--- src/rtl/borrow_lookahead_subtractor_pipe_pkg.sv ---
// borrow_lookahead_subtractor_pipe_pkg: shared widths and active-width legality check
package borrow_lookahead_subtractor_pipe_pkg;
  localparam int W = 5;
  localparam int N_MIN = 2;
  localparam int N_MAX = 5;
  function automatic logic is_legal_width(input logic [2:0] n, input int lo = N_MIN, input int hi = N_MAX);
    return (int'(n) >= lo) && (int'(n) <= hi);
  endfunction
endpackage

--- src/rtl/borrow_lookahead_unit.sv ---
// borrow_lookahead_unit: flattened sum-of-products borrow lookahead over the low n bits
module borrow_lookahead_unit
  import borrow_lookahead_subtractor_pipe_pkg::*;
#(
  parameter int WD = W
) (
  input  logic [WD-1:0] g_i,
  input  logic [WD-1:0] p_i,
  input  logic [WD-1:0] x_i,
  input  logic          bi_i,
  input  logic [2:0]    n_i,
  output logic [WD-1:0] diff_o,
  output logic          bo_o
);
  logic [WD:0] c;
  always_comb begin
    logic pp;
    logic acc;
    c = '0;
    c[0] = bi_i;
    diff_o = '0;
    for (int i = 0; i < WD; i++) begin
      pp = 1'b1;
      acc = 1'b0;
      for (int j = i; j >= 0; j--) begin
        acc = acc | (pp & g_i[j]);
        pp = pp & p_i[j];
      end
      c[i+1] = acc | (pp & bi_i);
    end
    for (int i = 0; i < WD; i++) diff_o[i] = (i < int'(n_i)) & (x_i[i] ^ c[i]);
    bo_o = (int'(n_i) <= WD) ? c[n_i] : 1'b0;
  end
endmodule

--- src/rtl/borrow_lookahead_subtractor_pipe.sv ---
// borrow_lookahead_subtractor_pipe: two-stage valid/ready pipelined a - b - bi over n bits
module borrow_lookahead_subtractor_pipe #(
  parameter int W = borrow_lookahead_subtractor_pipe_pkg::W,
  parameter int N_MIN = borrow_lookahead_subtractor_pipe_pkg::N_MIN
) (
  input  logic         clk,
  input  logic         rst,
  input  logic [2:0]   n,
  input  logic [W-1:0] a,
  input  logic [W-1:0] b,
  input  logic         bi,
  input  logic         in_valid,
  output logic         in_ready,
  output logic [W-1:0] diff,
  output logic         bo,
  output logic         err,
  output logic         out_valid,
  input  logic         out_ready
);
  logic [W-1:0] g_q, p_q, x_q, diff_q, diff_d, ud;
  logic [2:0]   n_q;
  logic         bi_q, err1_q, s1_valid_q, bo_q, bo_d, err_q, out_valid_q, ub, s1_adv, s2_adv;
  assign s2_adv = ~out_valid_q | out_ready;
  assign s1_adv = ~s1_valid_q | s2_adv;
  assign in_ready = s1_adv;
  borrow_lookahead_unit #(.WD(W)) u_bla (
    .g_i(g_q), .p_i(p_q), .x_i(x_q), .bi_i(bi_q), .n_i(n_q), .diff_o(ud), .bo_o(ub)
  );
  always_comb begin
    diff_d = err1_q ? '0 : ud;
    bo_d = err1_q ? 1'b0 : ub;
  end
  always_ff @(posedge clk) begin
    if (rst) begin
      s1_valid_q <= 1'b0;
      out_valid_q <= 1'b0;
      diff_q <= '0;
      bo_q <= 1'b0;
      err_q <= 1'b0;
    end else begin
      if (s1_adv) s1_valid_q <= in_valid;
      if (s1_adv && in_valid) begin
        g_q <= ~a & b;
        p_q <= ~(a ^ b);
        x_q <= a ^ b;
        bi_q <= bi;
        n_q <= n;
        err1_q <= ~borrow_lookahead_subtractor_pipe_pkg::is_legal_width(n, N_MIN, W);
      end
      if (s2_adv) out_valid_q <= s1_valid_q;
      if (s2_adv && s1_valid_q) begin
        diff_q <= diff_d;
        bo_q <= bo_d;
        err_q <= err1_q;
      end
    end
  end
  assign diff = diff_q;
  assign bo = bo_q;
  assign err = err_q;
  assign out_valid = out_valid_q;
endmodule
--- config.mk ---
export PLATFORM = asap7
export DESIGN_NAME = borrow_lookahead_subtractor_pipe
export DESIGN_NICKNAME = d
export VERILOG_FILES = /design/src/rtl/borrow_lookahead_subtractor_pipe_pkg.sv /design/src/rtl/borrow_lookahead_unit.sv /design/src/rtl/borrow_lookahead_subtractor_pipe.sv
export SDC_FILE = /design/constraint.sdc
export NUM_CORES = 1
export LEC_CHECK = 0
export ABC_CLOCK_PERIOD_IN_PS = 290
export BUFFER_PORTS_ARGS = -buffer_cell BUFx2_ASAP7_75t_R
export CELL_PAD_IN_SITES_DETAIL_PLACEMENT = 0
export CELL_PAD_IN_SITES_GLOBAL_PLACEMENT = 1
export CORE_MARGIN = 1
export CORE_UTILIZATION = 44
export CORNER = TC
export DETAILED_ROUTE_END_ITERATION = 10
export GPL_ROUTABILITY_DRIVEN = 0
export MAX_ROUTING_LAYER = M5
export PLACE_DENSITY_LB_ADDON = 0.1
export SYNTH_ARGS = -nofsm -noshare
export SYNTH_HDL_FRONTEND = slang
export SYNTH_SLANG_ARGS = --single-unit
export TNS_END_PERCENT = 1
--- constraint.sdc ---
# times in ps, capacitances in fF
create_clock -name clk -period 290 [get_ports clk]
set_input_delay 58 -clock clk [delete_from_list [all_inputs] [get_ports clk]]
set_output_delay 58 -clock clk [all_outputs]
set_load 2 [all_outputs]
==> metrics.yaml, run 1 <==
status: "finished clean"
crit_required_ps: 232
core_um2: 43.4
setup_tns_ps: 0
synth-main-ff-cell: "DFFHQNx1"
final_cell_mix: "BUFx2 (32), DFFHQNx1 (29), INVx1 (23)"
dpl.hpwl_um: 248
start_kind: "flop"
syn_area_um2: 20.0
max-slew-margin-rel: 0.758
clock_skew_ps: 4.18
ir_worst_vdd_mv: 2.63
grt_pass1_vias: 1280
post-cts-setup-buffers: 0
cp-end-kind: "primary output"
ys_ff_latch: 29
final_net_count: 198
fmax_ghz: 4.08
port_buffers: 26
final_common_cell: "BUFx2"
p_clk_frac: 0.291
drtIter0Drc: 7
min_period_ps: 245
finalWirelength_um: 311
crit_type: "reg -> out"
power_switching_uw: 84.9
clock_latency_ps: 50
yosysWarnings: 1
cp_max_fo: 4
area.sequential_um2: 8.46
powerDensity_nw_per_um2: 13200
cts_buffer_depth: 2
p_seq_frac: 0.487
holdBufCountCts: 0
intPower_uw: 228
fp-row-count: 24
wl_per_cell_um: 1.36
hold_viol_final: 0
dpl.cell_count: 221
syn_inst: 150
postPlaceCellArea_um2: 22.9
cts_resized: 0
drive_gt1_frac: 0.420
drc: 0
worstMarginPinSlew_ps: 77.5
grt_max_degree: 19
cts_buffers: 5
fp.dieArea_um2: 76.6
multi_input_area_um2: 9.81
clk_pin_slew_ps: 30
drv_cap: 0
syn2layout_area_growth_pct: 18.3
diodes: 0
cellLeakagePower_uw: 0.0196
async_flop_share: 0
stdcell_area_um2: 23.7
nFillCells: 245
min_period_over_period: 0.845
cts_tree: "done"
num_io_pins: 27
die_y_um: 8.75
postRouteAntennaNets: 0
grt-ovfl-total: 0
syn-num-nets: 168
final_util: 0.546
die_width_um: 8.75
vias_per_cell: 5.48
slew_viol_final: 0
min_path_type: "in -> reg"
cts.sinks: 29
combPwrFrac: 0.222
htreeDepth: 2
dr.pass1.iters: 3
grt_pass1_wl_um: 519
start_util: 0.462
arrival_ps: 187
avgSynthCellArea_um2: 0.134
cts_root_buf: "BUFx2"
final_cells: 229
finalSetupViolations: 0
synth.distinct_cells: 30
swShare: 0.272
seq_area_frac_synth: 0.422
dr_total_vias: 1256
track_usage: 0.0693
rsz0062_at_grt: "no"
-- kinds of logic (layout without fill, tap and decap cells) --
group / after synthesis / after routing / share of synthesized area
buffers and inverters: 30 / 61 / 0.0887
AO/OA/AOI/OAI: 39 / 39 / 0.214
XOR/XNOR: 11 / 11 / 0.0887
flip-flops: 29 / 29 / 0.422
AND/OR/NAND/NOR: 41 / 41 / 0.187
-- per-layer routing --
layer	track usage	wire (µm)	part of all wire	vias to the layer above
M1	-	-	-	548
M2	0.106	129	0.41	644
M3	0.106	144	0.46	45
M4	0.0193	17	0.055	19
M5	0.0292	19	0.061	0
M6	-	0	0	0
M7	-	0	0	-
-- flip-flops by register name, indices dropped and copies added, names as in the netlist --
signal and cells:
bi_q 1, bo 1, diff 5, err 1, err1_q 1, g_q 5, n_q 3, out_valid 1
p_q 5, s1_valid_q 1, x_q 5
-- power by group through the flow --
stage | clock network, µW | registers (µW) | logic, µW
2_1_floorplan | 0 | 155 | 60.1
3_3_place_gp | 0 | 157 | 69.6
3_5_place_dp | 0 | 157 | 70.0
4_1_cts | 91.7 | 152 | 70.1
5_1_grt | 95.6 | 153 | 73.0
6_report | 91.0 | 152 | 69.4
-- cell type report --
cell class / count / share of cell area
multi-input cells: 91 / 0.414
clock buffers: 8 / 0.0357
flip-flops and latches: 29 / 0.357
well taps: 48 / 0.0590
repair buffers: 28 / 0.0873
inverters: 25 / 0.0474
-- synthesized netlist by cell type, types with 2 or more instances --
library cell	number	area [µm²]
NOR2x1	7	0.612
OAI21x1	8	0.933
XNOR2x2	8	1.28
AO21x2	5	0.510
AND3x1	2	0.175
AND2x2	9	0.787
AOI21x1	7	0.816
AO21x1	8	0.700
XOR2x2	2	0.321
DFFHQNx1	29	8.46
INVx1	23	1.01
OA211x2	2	0.233
INVx2	2	0.117
NAND2x1	3	0.262
OR3x1	13	1.14
OA21x2	7	0.714
BUFx3	2	0.175
-- critical path, stage by stage (launching register included) --
cell and delay [ps]:
DFFHQNx1 67, OR3x2 46, BUFx2 25
-- path summary, 6_finish.rpt --
kind	depth (start not counted)	to	startpoint	slack [ps]
setup / recovery	2	in_ready	s1_valid_q$_SDFFE_PP0P_	45
hold / removal	2	bi_q$_DFFE_PP_	bi	25
setup reg to reg	5	diff[4]$_SDFFE_PP0P_	bi_q$_DFFE_PP_	50
hold reg to reg	1	g_q[2]$_DFFE_PP_	g_q[2]$_DFFE_PP_	52
-- metrics by stage --
step | total power (µW) | setup slack (ps) | hold WS [ps]
after floorplan | 215 | 64.1 | 49.9
after global placement | 227 | 51.1 | 52.0
after detailed placement | 227 | 49.2 | 52.4
after CTS | 314 | 44.6 | 24.4
after global routing | 322 | 39.9 | 22.5
final | 313 | 45.0 | 25.0
(Power assumes the default switching activity.)
==> run 2, diff against run 1 <==
--- a/config.mk
+++ b/config.mk
@@ -5,7 +5,7 @@
 export SDC_FILE = /design/constraint.sdc
 export NUM_CORES = 1
 export LEC_CHECK = 0
-export ABC_CLOCK_PERIOD_IN_PS = 290
+export ABC_CLOCK_PERIOD_IN_PS = 230
 export BUFFER_PORTS_ARGS = -buffer_cell BUFx2_ASAP7_75t_R
 export CELL_PAD_IN_SITES_DETAIL_PLACEMENT = 0
 export CELL_PAD_IN_SITES_GLOBAL_PLACEMENT = 1
==> constraint.sdc (replaced) <==
# times in ps, capacitances in fF
create_clock -name clk -period 230 [get_ports clk]
set_input_delay 46 -clock clk [delete_from_list [all_inputs] [get_ports clk]]
set_output_delay 46 -clock clk [all_outputs]
set_load 2 [all_outputs]
==> run 2 against run 1 <==
Against the previous run: register-to-register slack lost 47 ps; power up 27%; clock skew rose by 0.27 ps; via count up 4.6%; global-route usage rose by 0.47 points; non-clock buffer count increased by 14; die area stayed put; first-iteration DRC count increased to 2.7 times the previous value; design area is 5.3% higher; sequential share of layout area fell by 1.8 points; clock-buffer cell count stayed put.
==> metrics.yaml, run 2 (synthesis gave the netlist of run 1 again) <==
status: "finished clean"
postRouteAntennaNets: 0
start_util: 0.462
crit_required_ps: 266
clock_skew_ps: 4.44
dp_worst_setup_slack_ps: 4.24
max-slew-margin-rel: 0.768
start_kind: "flop"
regToRegSetupSlack_ps: 2
reg2reg_from: "out_valid$_SDFFE_PP0P_"
grt_pass1_wl_um: 560
setup_slack_ps: 2.22
cts.sinks: 29
fp.dieArea_um2: 76.6
rr_endpoint: "bo$_SDFFE_PP0P_"
clock_latency_ps: 50
syn2layout_area_growth_pct: 24.5
slew_viol_final: 0
grt_pass1_vias: 1308
drtIter0Drc: 19
die_width_um: 8.75
ir_worst_vdd_mv: 3.11
reg2reg_depth: 5
wl_per_cell_um: 1.33
cts_tree: "done"
cts_root_buf: "BUFx2"
holdBufCountCts: 0
clk_pin_slew_ps: 29
top_usage_layer: "M2"
drc: 0
drive_gt1_frac: 0.462
num_io_pins: 27
min_period_ps: 228
dpl.cell_count: 233
dpl.hpwl_um: 263
cp-end-kind: "flop"
hold_viol_final: 0
powerDensity_nw_per_um2: 15900
worstHoldStart: "bi"
stdcell_area_um2: 25.0
htreeDepth: 2
dr_total_vias: 1314
track_usage: 0.0740
cp_max_fo: 5
die_y_um: 8.75
grtUsagem3: 0.109
port_buffers: 26
fp-row-count: 24
crit_type: "reg -> reg"
postPlaceCellArea_um2: 24.0
diodes: 0
final_common_cell: "BUFx2"
dr.pass1.iters: 4
cts_buffers: 5
cts_buffer_depth: 2
final_net_count: 212
grt-ovfl-total: 0
p_total_uw: 397
final_cell_mix: "BUFx2 (30), DFFHQNx1 (29), INVx1 (23)"
cellLeakagePower_uw: 0.0214
worstHoldEndpoint: "bi_q$_DFFE_PP_"
m2_usage: 0.124
final_cells: 243
core_um2: 43.4
rsz0062_at_grt: "yes"
fmax_ghz: 4.39
hold_depth: 2
vias_per_cell: 5.41
grt_max_degree: 19
setup_tns_ps: 0
arrival_ps: 264
worstMarginPinSlew_ps: 74.1
drv_cap: 0
m4_usage: 0.0209
finalSetupViolations: 0
min_path_type: "in -> reg"
min_period_over_period: 0.990
finalWirelength_um: 323
run 2: stage by stage:
step	hold slack, ps	utilization
after CTS	14.8	0.575
after detailed placement	52.7	0.552
after global routing	13.2	0.575
final	16.0	0.575
after floorplan	49.9	-
after global placement	52.4	0.552
run 2: power breakdown:
group / switching, µW / leakage, µW / internal [µW] / total [µW]
combinational: 44.1 / 0.0139 / 59.3 / 103
clock: 50.6 / 0.000921 / 55.9 / 106
sequential: 12.8 / 0.00657 / 175 / 188
total: 108 / 0.0214 / 290 / 397
run 2: routing by layer:
layer  vias up  wire length (µm)
M2         676               147
M6           0                 0
M7           -                 0
M3          42               146
M5           0                13
M4          19                16
M1         577                 -
run 2: what timing repair did:
item | 4_1_cts | 5_1_grt
setup endpoints to repair | 1 | 4
setup buffers | 2 | 0
pin swaps | 1 | 3
gates resized for setup | 1 | 0
endpoints found under the hold margin | 0 | 0
run 2: layout make-up:
class                   count  area [µm²]
flip-flops and latches     29        8.46
repair buffers             42        3.37
fillers                   242        18.4
multi-input cells          91        9.81
inverters                  25        1.12
clock buffers               8       0.802
well taps                  48        1.40
run 2: how the worst max path moves through the flow:
stage	start	to	cells past startpoint
floorplan	g_q[1]$_DFFE_PP_	diff[4]$_SDFFE_PP0P_	5
global placement	out_valid$_SDFFE_PP0P_	bo$_SDFFE_PP0P_	5
detailed placement	out_valid$_SDFFE_PP0P_	bo$_SDFFE_PP0P_	5
CTS	out_valid$_SDFFE_PP0P_	in_ready	2
global route	out_valid$_SDFFE_PP0P_	in_ready	2
finish	out_valid$_SDFFE_PP0P_	bo$_SDFFE_PP0P_	5
run 2: worst max-delay path, cell delays in order, from the launching register on:
cell and delay (ps):
DFFHQNx1 64, NOR2x1 20, OR3x1 41, OR4x1 41, AO221x1 34, AOI21x1 12
